<file path="src/rtl/clk_div_gen.sv">
// rtl/clk_div_gen.sv - multi-channel programmable clock divider with phase, sync and glitch-free start/stop
module clk_div_gen #(
    parameter int CH    = 4,
    parameter int DIV_W = 8,
    parameter int CH_W  = (CH > 1) ? $clog2(CH) : 1
) (
    input  logic             clk,
    input  logic             rst,
    input  logic             cfg_valid,
    output logic             cfg_ready,
    input  logic [CH_W-1:0]  cfg_ch,
    input  logic [DIV_W-1:0] cfg_div,
    input  logic [DIV_W-1:0] cfg_phase,
    input  logic             cfg_en,
    input  logic             sync,
    output logic [CH-1:0]    clk_out,
    output logic [CH-1:0]    tick,
    output logic [CH-1:0]    run
);

    logic [DIV_W-1:0] cnt       [CH];
    logic [DIV_W-1:0] div_act   [CH];
    logic [DIV_W-1:0] phase_act [CH];
    logic [DIV_W-1:0] sh_div    [CH];
    logic [DIV_W-1:0] sh_phase  [CH];
    logic [CH-1:0]    sh_en;
    logic [CH-1:0]    pending;

    logic [DIV_W-1:0] cnt_n       [CH];
    logic [DIV_W-1:0] div_n       [CH];
    logic [DIV_W-1:0] phase_n     [CH];
    logic [DIV_W-1:0] sh_div_n    [CH];
    logic [DIV_W-1:0] sh_phase_n  [CH];
    logic [CH-1:0]    sh_en_n;
    logic [CH-1:0]    pending_n;
    logic [CH-1:0]    run_n;
    logic [CH-1:0]    clk_n;
    logic [CH-1:0]    tick_n;

    logic             xfer;
    logic [DIV_W-1:0] cfg_div_eff;
    logic [DIV_W-1:0] cfg_phase_eff;

    // Selects beyond CH (non power-of-two CH) are always ready and dropped.
    always_comb begin
        cfg_ready = 1'b1;
        if (32'(cfg_ch) < CH) begin
            cfg_ready = ~pending[cfg_ch];
        end
    end

    assign xfer          = cfg_valid && cfg_ready;
    assign cfg_div_eff   = (cfg_div == '0) ? DIV_W'(1) : cfg_div;
    assign cfg_phase_eff = (cfg_phase <= cfg_div_eff) ? cfg_phase : '0;

    always_comb begin
        for (int i = 0; i < CH; i++) begin : g_next
            logic             sel;
            logic             pend_eff;
            logic             wrap;
            logic             apply;
            logic [DIV_W-1:0] new_div;
            logic [DIV_W-1:0] new_phase;
            logic             new_en;
            logic [DIV_W:0]   half;

            sel       = xfer && (32'(cfg_ch) == i);
            pend_eff  = pending[i] | sel;
            new_div   = sel ? cfg_div_eff   : sh_div[i];
            new_phase = sel ? cfg_phase_eff : sh_phase[i];
            new_en    = sel ? cfg_en        : sh_en[i];
            wrap      = run[i] && (cnt[i] == div_act[i]);
            apply     = pend_eff && (!run[i] || wrap);

            sh_div_n[i]   = new_div;
            sh_phase_n[i] = new_phase;
            sh_en_n[i]    = new_en;
            pending_n[i]  = pend_eff;
            div_n[i]      = div_act[i];
            phase_n[i]    = phase_act[i];
            run_n[i]      = run[i];

            if (!run[i] || wrap) begin
                cnt_n[i] = '0;
            end else begin
                cnt_n[i] = cnt[i] + DIV_W'(1);
            end

            // A stopped channel starts at its phase; a running one restarts
            // the new period from zero so the boundary stays clean.
            if (apply) begin
                div_n[i]     = new_div;
                phase_n[i]   = new_phase;
                run_n[i]     = new_en;
                pending_n[i] = 1'b0;
                if (new_en && !run[i]) begin
                    cnt_n[i] = new_phase;
                end else begin
                    cnt_n[i] = '0;
                end
            end

            if (sync && run[i] && run_n[i]) begin
                cnt_n[i] = phase_n[i];
            end

            half      = ({1'b0, div_n[i]} + (DIV_W+1)'(2)) >> 1;
            clk_n[i]  = run_n[i] && ({1'b0, cnt_n[i]} < half);
            tick_n[i] = run_n[i] && (cnt_n[i] == div_n[i]);
        end
    end

    always_ff @(posedge clk) begin
        if (rst) begin
            for (int i = 0; i < CH; i++) begin
                cnt[i]       <= '0;
                div_act[i]   <= DIV_W'(1);
                phase_act[i] <= '0;
                sh_div[i]    <= DIV_W'(1);
                sh_phase[i]  <= '0;
            end
            sh_en   <= '0;
            pending <= '0;
            run     <= '0;
            clk_out <= '0;
            tick    <= '0;
        end else begin
            cnt       <= cnt_n;
            div_act   <= div_n;
            phase_act <= phase_n;
            sh_div    <= sh_div_n;
            sh_phase  <= sh_phase_n;
            sh_en     <= sh_en_n;
            pending   <= pending_n;
            run       <= run_n;
            clk_out   <= clk_n;
            tick      <= tick_n;
        end
    end

endmodule

</file>
<file path="config.mk">
export PLATFORM = ihp-sg13g2
export DESIGN_NAME = clk_div_gen
export DESIGN_NICKNAME = d
export VERILOG_FILES = /design/src/rtl/clk_div_gen.sv
export SDC_FILE = /design/constraint.sdc
export NUM_CORES = 1
export LEC_CHECK = 0
export BUFFER_PORTS_ARGS = -buffer_cell sg13g2_buf_2
export CORE_UTILIZATION = 25
export DETAILED_ROUTE_END_ITERATION = 10
export PLACE_DENSITY = 0.46
export REMOVE_ABC_BUFFERS = 1
export SYNTH_ARGS = -nofsm -noshare
export SYNTH_HDL_FRONTEND = slang
export SYNTH_SLANG_ARGS = --single-unit
</file>
<file path="constraint.sdc">
create_clock -name clk -period 5.4 [get_ports clk]
set_clock_uncertainty 0.15 [all_clocks]
set_input_delay 0.81 -clock clk [delete_from_list [all_inputs] [get_ports clk]]
set_output_delay 0.81 -clock clk [all_outputs]
set_load 0.01 [all_outputs]
</file>
==> results of run 1 <==
critical path, stage by stage:
cell,delay (ns)
buf_2,0.08
buf_1,0.19
xnor2_1,0.14
nand4_1,0.19
nor3_2,0.25
a221oi_1,0.25
o21ai_1,0.43
o21ai_1,0.21
a221oi_1,0.51
a21oi_1,0.16
o21ai_1,0.12
nand2_1,0.08
a221oi_1,0.17
state kept, by name (all words and copies together), names as in the netlist:
name       flops
run            4
cnt           32
tick           4
sh_div        32
div_act       32
phase_act     32
sh_en          4
pending        4
clk_out        4
sh_phase      32
area by class of cell:
class	instances	share of cell area
inverter	42	0.009797
sequential	180	0.3553
timing repair buffer	123	0.03853
clock inverter	12	0.002632
multi-input combinational	1136	0.4515
clock buffer	49	0.08956
tie	180	0.05264
power groups by stage:
stage	sequential, mW	combinational (mW)	clock [mW]
2_1_floorplan	1.87	0.168	0
3_3_place_gp	1.88	0.276	0
3_5_place_dp	1.88	0.276	0
4_1_cts	1.86	0.277	1.87
5_1_grt	1.86	0.311	1.93
6_report	1.86	0.276	1.85
kinds of logic after synthesis:
| family | after synthesis | synth area share |
|---|---|---|
| other | 1 | 0.0003345 |
| and+or+nand+nor | 656 | 0.2618 |
| xor gates and xnor gates | 96 | 0.06423 |
| muxes | 21 | 0.01857 |
| buffers and inverters | 176 | 0.07677 |
| AOI/OAI and AO/OA | 363 | 0.1719 |
| DFF | 180 | 0.4064 |
cell usage after synthesis (8+ instances only):
| cell type | n |
|---|---|
| dfrbpq_1 | 180 |
| nor2_1 | 172 |
| nand2_1 | 159 |
| o21ai_1 | 136 |
| a21oi_1 | 116 |
| buf_1 | 73 |
| nor2b_1 | 66 |
| xor2_1 | 64 |
| a221oi_1 | 43 |
| and2_1 | 42 |
| inv_1 | 40 |
| nand3_1 | 40 |
| buf_2 | 33 |
| nor3_1 | 33 |
| a21o_1 | 32 |
| xnor2_1 | 32 |
| or2_1 | 31 |
| a22oi_1 | 30 |
| nand2b_1 | 28 |
| nor4_1 | 23 |
| mux2_1 | 19 |
| buf_4 | 17 |
| nand4_1 | 12 |
| and3_1 | 8 |
| and4_1 | 8 |
metal layers:
metal / wire, um / global-route usage / vias up
Metal3: 23570 / 0.1026 / 197
Metal1: - / - / 5490
Metal4: 1296 / 0.0008585 / 0
Metal2: 26670 / 0.1483 / 4875
Metal5: 0 / 0 / -
path summary, 6_finish.rpt:
path / slack [ns] / depth (start not counted) / endpoint / startpoint
worst max-delay path: 1.80 / 13 / clk_out[1]$_SDFF_PP0_ / cfg_div[4]
worst min-delay path: 0.14 / 2 / sh_div[5]$_SDFF_PP0_ / sh_div[5]$_SDFF_PP0_
worst max register to register: 2.64 / 14 / clk_out[3]$_SDFF_PP0_ / cnt[0]$_SDFF_PP0_
worst min register to register: 0.14 / 2 / sh_div[5]$_SDFF_PP0_ / sh_div[5]$_SDFF_PP0_
per-stage QoR:
stage	utilization	instances	total power [mW]
2_1_floorplan	-	1538	2.039
3_3_place_gp	0.2631	1661	2.152
3_5_place_dp	0.2631	1661	2.152
4_1_cts	0.2898	1722	4.014
5_1_grt	0.2898	1722	4.106
6_report	0.2898	1722	3.991
==> impl_metrics.env, run 1 <==
export IMPL_layout_filler_cells=5814
export IMPL_cts_hold_buffers_added=0
export IMPL_max_slew_margin=0.7331
export IMPL_vias=10562
export IMPL_leakagePower_nw=3903
export IMPL_maxClockFrequency_mhz=277.5
export IMPL_post_synth_main_area_contributors="dfrbpq_1 (41%), nor2_1 (5.8%), o21ai_1 (5.7%), nand2_1 (5.3%), a21oi_1 (4.9%)"
export IMPL_floorplan_die_area_um2=108600
export IMPL_yosys_most_used_dff="dfrbpq_1"
export IMPL_row_count=77
export IMPL_synth_cell_area_um2=21700
export IMPL_crit_type="input port to flip-flop"
export IMPL_hpwl_after_dpl_um=40960
export IMPL_routabilityCongestion=0.4430
export IMPL_cts_setup_buffers=0
export IMPL_nets=1735
export IMPL_syn_avg_cell_area_um2=14.53
export IMPL_area_used_by_multi_input_combinational_logic_um2=11210
export IMPL_final_cell_mix="dfrbpq_1 (180), tiehi (180), nor2_1 (172)"
export IMPL_remaining_global_route_overflow=0
export IMPL_setup_tns_final_ns=0
export IMPL_rsz0062_at_grt="no"
export IMPL_power_density_nw_per_um2=160.8
export IMPL_cts_repair_resized=0
export IMPL_final_period_minus_worst_setup_slack_ns=3.603
export IMPL_p_clk_frac=0.464
export IMPL_clk_insertion_delay_late_ns=0.30
export IMPL_grt_util_all_layers=0.06195
export IMPL_chip_height_um=329.6
export IMPL_n_antenna_cell=0
export IMPL_finalInstanceArea_um2=24820
export IMPL_post_route_cells_drive_above_1_share=0.06388
export IMPL_p_sw_mw=0.7297
export IMPL_grt_start_max_net_pins=17
export IMPL_min_period_over_period=0.6672
export IMPL_failing_checks="max-fanout violations"
export IMPL_port_buffers=35
export IMPL_post_route_drc_count=0
export IMPL_timing_final_hold_violations=0
export IMPL_clock_tree_buffer_depth=3
export IMPL_dpl_worst_slack_ns=1.502
export IMPL_clock_sink_count=180
export IMPL_postPlaceCellArea_um2=22530
export IMPL_tritoncts="done"
export IMPL_clk_pin_slew_worst_paths_ns=0.02
export IMPL_via_count_of_the_first_global_routing_pass=10878
export IMPL_pin_count=36
export IMPL_cp_required_ns=5.40
export IMPL_well_tap_count=0
export IMPL_netSwitchingFraction=0.1828
export IMPL_yosysWarningCount=1
export IMPL_clockRootBuffer="buf_16"
export IMPL_core_box_area_um2=85640
export IMPL_setup_viol_count_final=0
export IMPL_outcome="complete, but fails checks"
export IMPL_drt_first_iter_violations=471
export IMPL_route_final_wire_length_um=51540
export IMPL_grt_antenna_before_repair=0
export IMPL_synth_seq_cells=180
export IMPL_number_of_max_fanout_violations_in_the_final_report=1
export IMPL_cts_made_buffers=49
export IMPL_flop_pwr_share=0.467
export IMPL_critical_path_endpoint_type="flip-flop"
export IMPL_die_width_um=329.6
export IMPL_power_combinational_fraction=0.069
export IMPL_synth_largest_area_cell="dfrbpq_1"
export IMPL_synth_yosys_seq_area_share=0.4064
export IMPL_synthToLayoutAreaGrowth_pct=14.38
export IMPL_yosysUniqueCellTypes=41
export IMPL_critical_path_max_fanout=8
export IMPL_drtPass1Iterations=7
export IMPL_setup_slack_ns=1.797
export IMPL_startpoint_class="input port"
export IMPL_reg_area_um2=8818
export IMPL_htree_levels=5
export IMPL_highest_ir_drop_seen_on_vdd_mv=3.098
export IMPL_timing_max_transition_violations_final=0
export IMPL_routed_wirelength_normalized_by_instance_count_um=29.93
export IMPL_max_cap_violations=0
export IMPL_ant_nets=0
export IMPL_netlist_instances=1493
export IMPL_arrival_ns=3.60
export IMPL_transition_time_at_the_pin_with_the_least_slew_margin_ns=0.6693
export IMPL_internal_portion_of_total_power_mw=3.258
export IMPL_hold_path_class="flip-flop to flip-flop"
export IMPL_start_util=0.2533
export IMPL_timing_hold_ws_ns=0.1431
export IMPL_synth_top_area_share=0.4064
export IMPL_grt_first_pass_wirelength_um=77520
export IMPL_vias_per_cell=6.134
No activity file was read; power rests on OpenSTA's default activity.
==> run 2: changes to the inputs <==
==> constraint.sdc (replaced) <==
create_clock -name clk -period 3.52 [get_ports clk]
set_clock_uncertainty 0.15 [all_clocks]
set_input_delay 0.528 -clock clk [delete_from_list [all_inputs] [get_ports clk]]
set_output_delay 0.528 -clock clk [all_outputs]
set_load 0.01 [all_outputs]
==> run 2 against run 1 <==
The run still ends with max-fanout violations unresolved; power rose by 53%; count of clock-buffer cells in the layout did not move; utilization rose by 0.20 points; final cell count rose by 1.3%; setup slack got worse by 1.3 ns; sequential cell count did not move; critical path depth did not move; first-iteration DRC count rose by 30%; sequential share of layout area fell by 0.24 points; sequential power rose by 54%; critical path type unchanged.
==> impl_metrics.env, run 2 (synthesis gave the netlist of run 1 again) <==
export IMPL_n_antenna_cell=0
export IMPL_grt_antenna_before_repair=0
export IMPL_maxClockFrequency_mhz=334.8
export IMPL_hold_path_class="flip-flop to flip-flop"
export IMPL_routabilityCongestion=0.4471
export IMPL_timing_max_transition_violations_final=0
export IMPL_cts_made_buffers=49
export IMPL_pin_count=36
export IMPL_row_count=77
export IMPL_port_buffers=35
export IMPL_number_of_max_fanout_violations_in_the_final_report=1
export IMPL_postPlaceCellArea_um2=22700
export IMPL_setup_viol_count_final=0
export IMPL_highest_ir_drop_seen_on_vdd_mv=5.243
export IMPL_well_tap_count=0
export IMPL_max_slew_margin=0.7620
export IMPL_dpl_worst_slack_ns=0.1851
export IMPL_clockRootBuffer="buf_16"
export IMPL_metal2_track_demand_over_resource=0.1522
export IMPL_cts_repair_resized=0
export IMPL_routed_wirelength_normalized_by_instance_count_um=30.15
export IMPL_finalInstanceArea_um2=24990
export IMPL_chip_height_um=329.6
export IMPL_worst_r2r_setup_slack_ns=0.80
export IMPL_use_metal3=0.1047
export IMPL_clock_sink_count=180
export IMPL_drtPass1Iterations=4
export IMPL_transition_time_at_the_pin_with_the_least_slew_margin_ns=0.5967
export IMPL_hold_end="sh_div[11]$_SDFF_PP0_"
export IMPL_min_period_over_period=0.8487
export IMPL_critical_path_reg2reg_startpoint="cnt[28]$_SDFF_PP0_"
export IMPL_hold_path_depth=2
export IMPL_vias_per_cell=6.152
export IMPL_die_width_um=329.6
export IMPL_cts_hold_buffers_added=0
export IMPL_cts_setup_buffers=0
export IMPL_post_route_drc_count=0
export IMPL_reg2reg_to="clk_out[0]$_SDFF_PP0_"
export IMPL_timing_final_hold_violations=0
export IMPL_rsz0062_at_grt="no"
export IMPL_setup_tns_final_ns=0
export IMPL_floorplan_die_area_um2=108600
export IMPL_start_util=0.2533
export IMPL_min_from="sh_div[11]$_SDFF_PP0_"
export IMPL_outcome="complete, but fails checks"
export IMPL_htree_levels=5
export IMPL_power_density_nw_per_um2=245.1
export IMPL_hpwl_after_dpl_um=42460
export IMPL_post_route_cells_drive_above_1_share=0.06418
export IMPL_synthToLayoutAreaGrowth_pct=15.17
export IMPL_remaining_global_route_overflow=0
export IMPL_final_period_minus_worst_setup_slack_ns=2.987
export IMPL_startpoint_class="input port"
export IMPL_grt_util_all_layers=0.06336
export IMPL_rr_worst_depth=12
export IMPL_critical_path_endpoint_type="flip-flop"
export IMPL_critical_path_max_fanout=6
export IMPL_vias=10736
export IMPL_core_box_area_um2=85640
export IMPL_failing_checks="max-fanout violations"
export IMPL_grt_start_max_net_pins=17
export IMPL_final_cell_mix="dfrbpq_1 (180), tiehi (180), nor2_1 (172)"
export IMPL_grt_first_pass_wirelength_um=78900
export IMPL_tritoncts="done"
export IMPL_nets=1758
export IMPL_global_route_peak_usage_layer="Metal2"
export IMPL_stdcell_count=1745
export IMPL_via_count_of_the_first_global_routing_pass=11044
export IMPL_cp_required_ns=3.52
export IMPL_clk_insertion_delay_late_ns=0.30
export IMPL_setup_slack_ns=0.5327
export IMPL_leakagePower_nw=3891
export IMPL_arrival_ns=2.99
export IMPL_clock_tree_buffer_depth=3
export IMPL_drt_first_iter_violations=612
export IMPL_dpl_cell_count=1684
export IMPL_max_cap_violations=0
export IMPL_crit_type="input port to flip-flop"
export IMPL_clk_pin_slew_worst_paths_ns=0.02
export IMPL_post_layout_total_power_mw=6.126
export IMPL_route_final_wire_length_um=52620
export IMPL_ant_nets=0
export IMPL_global_routing_usage_on_metal4=0.0005463
-- run 2: cell types whose count changed in the layout (fill, tap and decap cells not counted), sizes merged --
cell / delta
buf: +23
-- run 2: final cells by class --
cell class,instances,area [um^2]
Timing Repair Buffer,146,1127
Sequential cell,180,8818
Tie cell,180,1306
Multi-Input combinational cell,1136,11210
Fill cell,5820,60650
Clock inverter,12,65.32
Clock buffer,49,2223
Inverter,42,243.1
-- run 2: worst max path at each step --
stage / slack [ns] / end / from
6_report: 0.53 / clk_out[1]$_SDFF_PP0_ / cfg_div[6]
5_1_grt: 0.32 / clk_out[1]$_SDFF_PP0_ / cfg_div[6]
4_1_cts: 0.51 / clk_out[1]$_SDFF_PP0_ / cfg_div[6]
3_5_place_dp: 0.19 / clk_out[1]$_SDFF_PP0_ / cfg_div[6]
3_3_place_gp: 0.18 / clk_out[1]$_SDFF_PP0_ / cfg_div[6]
2_1_floorplan: 0.81 / clk_out[1]$_SDFF_PP0_ / cfg_phase[6]
-- run 2: metrics by stage --
stage            util  hold slack, ns
2_1_floorplan       -          0.1200
3_3_place_gp   0.2651          0.1372
3_5_place_dp   0.2651          0.1436
4_1_cts        0.2918          0.1496
5_1_grt        0.2918          0.1636
6_report       0.2918          0.1456
-- run 2: critical path, stage by stage --
cell and delay [ns]:
buf_2 0.12, inv_8 0.06, a221oi_1 0.17, o21ai_1 0.19
a221oi_1 0.53, buf_1 0.21, a221oi_1 0.12, nor4_1 0.43
nor2_1 0.12, a221oi_1 0.16, a221oi_1 0.12, a21oi_1 0.12
a221oi_1 0.10
-- run 2: where the power goes --
part / internal, mW / switching [mW]
sequential: 2.83 / 0.0226
clock: 2.03 / 0.806
combinational: 0.140 / 0.293
total: 5.00 / 1.12
-- run 2: routing by layer --
metal   vias up  share of wire  wire length [um]
Metal5        -              0                 0
Metal4        0          0.023              1229
Metal3      207           0.45             23880
Metal2     4979           0.52             27510
Metal1     5550              -                 -
==> run 3: changes to the inputs <==
--- a/config.mk
+++ b/config.mk
@@ -8,7 +8,7 @@
 export BUFFER_PORTS_ARGS = -buffer_cell sg13g2_buf_2
 export CORE_UTILIZATION = 25
 export DETAILED_ROUTE_END_ITERATION = 10
-export PLACE_DENSITY = 0.46
+export PLACE_DENSITY = 0.47
 export REMOVE_ABC_BUFFERS = 1
 export SYNTH_ARGS = -nofsm -noshare
 export SYNTH_HDL_FRONTEND = slang
==> constraint.sdc (replaced) <==
create_clock -name clk -period 2.4 [get_ports clk]
set_clock_uncertainty 0.15 [all_clocks]
set_input_delay 0.36 -clock clk [delete_from_list [all_inputs] [get_ports clk]]
set_output_delay 0.36 -clock clk [all_outputs]
set_load 0.01 [all_outputs]
==> run 3 against run 2 <==
The run still ends with max-fanout violations unresolved; critical path depth grew 2; hold slack lost 0.031 ns; utilization grew 3.4 points; count of clock-buffer cells in the layout is the same; first-iteration DRC count grew 16%; sequential cell count is the same; register-to-register slack lost 0.65 ns; via count grew 10%; sequential share of layout area shrank 3.7 points; combinational power grew 81%; final cell count grew 19%; critical path type unchanged.
==> impl_metrics.env, run 3 (synthesis gave the netlist of run 1 again) <==
export IMPL_clock_sink_count=180
export IMPL_critical_path_max_fanout=5
export IMPL_final_cell_mix="buf_1 (360), tiehi (180), dfrbpq_1 (178)"
export IMPL_stdcell_count=2084
export IMPL_cts_made_buffers=49
export IMPL_post_route_cells_drive_above_1_share=0.1051
export IMPL_clk_pin_slew_worst_paths_ns=0.02
export IMPL_vias=11813
export IMPL_highest_ir_drop_seen_on_vdd_mv=7.908
export IMPL_row_count=77
export IMPL_remaining_global_route_overflow=0
export IMPL_postPlaceCellArea_um2=25250
export IMPL_post_route_drc_count=0
export IMPL_setup_viol_count_final=0
export IMPL_start_util=0.2533
export IMPL_route_final_wire_length_um=56160
export IMPL_power_density_nw_per_um2=327.2
export IMPL_leakagePower_nw=3729
export IMPL_metal2Wirelength_um=29870
export IMPL_synthToLayoutAreaGrowth_pct=28.69
export IMPL_via_count_of_the_first_global_routing_pass=12276
export IMPL_hpwl_after_dpl_um=46210
export IMPL_pin_count=36
export IMPL_floorplan_die_area_um2=108600
export IMPL_drtPass1Iterations=5
export IMPL_clockRootBuffer="buf_16"
export IMPL_critical_path_endpoint_type="flip-flop"
export IMPL_tritoncts="done"
export IMPL_clk_insertion_delay_late_ns=0.30
export IMPL_final_period_minus_worst_setup_slack_ns=2.313
export IMPL_crit_type="input port to flip-flop"
export IMPL_chip_height_um=329.6
export IMPL_routed_wirelength_normalized_by_instance_count_um=26.95
export IMPL_max_cap_violations=0
export IMPL_dpl_cell_count=1997
export IMPL_grt_start_max_net_pins=17
export IMPL_transition_time_at_the_pin_with_the_least_slew_margin_ns=0.3552
export IMPL_clock_tree_buffer_depth=3
export IMPL_nets=2097
export IMPL_outcome="complete, but fails checks"
export IMPL_grt_util_all_layers=0.06810
export IMPL_rsz0062_at_grt="yes"
export IMPL_vias_per_cell=5.668
export IMPL_metal3_wire_len_um=25200
export IMPL_cp_required_ns=2.41
export IMPL_ant_nets=0
export IMPL_grt_first_pass_wirelength_um=85460
export IMPL_startpoint_class="input port"
export IMPL_maxClockFrequency_mhz=432.3
export IMPL_failing_checks="max-fanout violations"
export IMPL_timing_final_hold_violations=0
export IMPL_n_antenna_cell=0
export IMPL_min_period_over_period=0.9639
export IMPL_hold_path_class="input port to flip-flop"
export IMPL_grt_antenna_before_repair=0
export IMPL_arrival_ns=2.32
export IMPL_cts_hold_buffers_added=0
export IMPL_die_width_um=329.6
export IMPL_htree_levels=5
export IMPL_well_tap_count=0
export IMPL_core_box_area_um2=85640
export IMPL_timing_max_transition_violations_final=0
export IMPL_routabilityCongestion=0.4476
export IMPL_metal4_length_um=1101
export IMPL_number_of_max_fanout_violations_in_the_final_report=1
export IMPL_max_slew_margin=0.8583
export IMPL_port_buffers=35
export IMPL_finalInstanceArea_um2=27920
export IMPL_leading_cell_type_in_the_layout_fill_and_taps_excluded="buf_1"
export IMPL_drt_first_iter_violations=711
-- run 3: cell types whose count changed in the layout (fill, tap and decap cells not counted), moves of 6 or more --
cell | previous run | this run
buf_1 | 109 | 360
buf_2 | 37 | 100
buf_4 | 0 | 18
buf_8 | 0 | 7
nor4_1 | 23 | 17
nor4_2 | 7 | 13
-- run 3: metal layers --
layer   track usage  share of wire
Metal2       0.1652           0.53
Metal3       0.1117           0.45
Metal4   0.00007805          0.020
Metal5            0              0
-- run 3: critical path, cell delays in order --
cell and delay, ns:
buf_4 0.10, xnor2_1 0.11, nand4_1 0.18, nor3_2 0.18
a221oi_1 0.16, o21ai_1 0.12, buf_2 0.13, buf_8 0.09
o21ai_1 0.12, a221oi_1 0.18, buf_2 0.14, a21o_1 0.08
a22oi_1 0.07, or4_1 0.19, o21ai_1 0.09
-- run 3: area by class of cell --
class                   instances  area (um^2)
fillers                      5754        57720
clock inverters                12        65.32
inverters                      42        244.9
tie cells                     180         1306
repair buffers                485         3946
clock buffers                  49         2223
multi-input cells            1136        11310
flip-flops and latches        180         8822
-- run 3: where the power goes --
part | internal [mW] | total (mW) | switching (mW)
Clock | 2.97 | 4.16 | 1.19
Combinational | 0.307 | 0.783 | 0.476
Sequential | 4.16 | 4.19 | 0.0317
Total | 7.44 | 9.14 | 1.70
-- run 3: timing repair --
action                                  in CTS  in global routing
setup buffers                                0                 26
gates resized for setup                      0                 32
endpoints found under the setup margin       0                  8
-- run 3: path summary, 6_finish.rpt --
kind,startpoint,end,slack (ns),cells past startpoint
worst max-delay path,cfg_div[5],clk_out[0]$_SDFF_PP0_,0.09,15
worst min-delay path,cfg_div[6],sh_div[14]$_SDFF_PP0_,0.11,3
worst max register to register,cnt[25]$_SDFF_PP0_,clk_out[0]$_SDFF_PP0_,0.15,12
worst min register to register,sh_div[29]$_SDFF_PP0_,sh_div[29]$_SDFF_PP0_,0.15,2
-- run 3: per-stage QoR --
stage	total power [mW]	util	hold WS [ns]	setup slack [ns]	setup TNS [ns]
after floorplan	4.587	-	0.1200	-0.1379	-0.4754
after global placement	4.968	0.2949	0.1353	-0.2593	-1.603
after detailed placement	4.972	0.2949	0.1437	-0.3014	-1.930
after CTS	9.159	0.3216	0.09869	0.01761	0
after global routing	9.424	0.3260	0.09803	-0.007584	-0.01714
final	9.136	0.3260	0.1144	0.08661	0
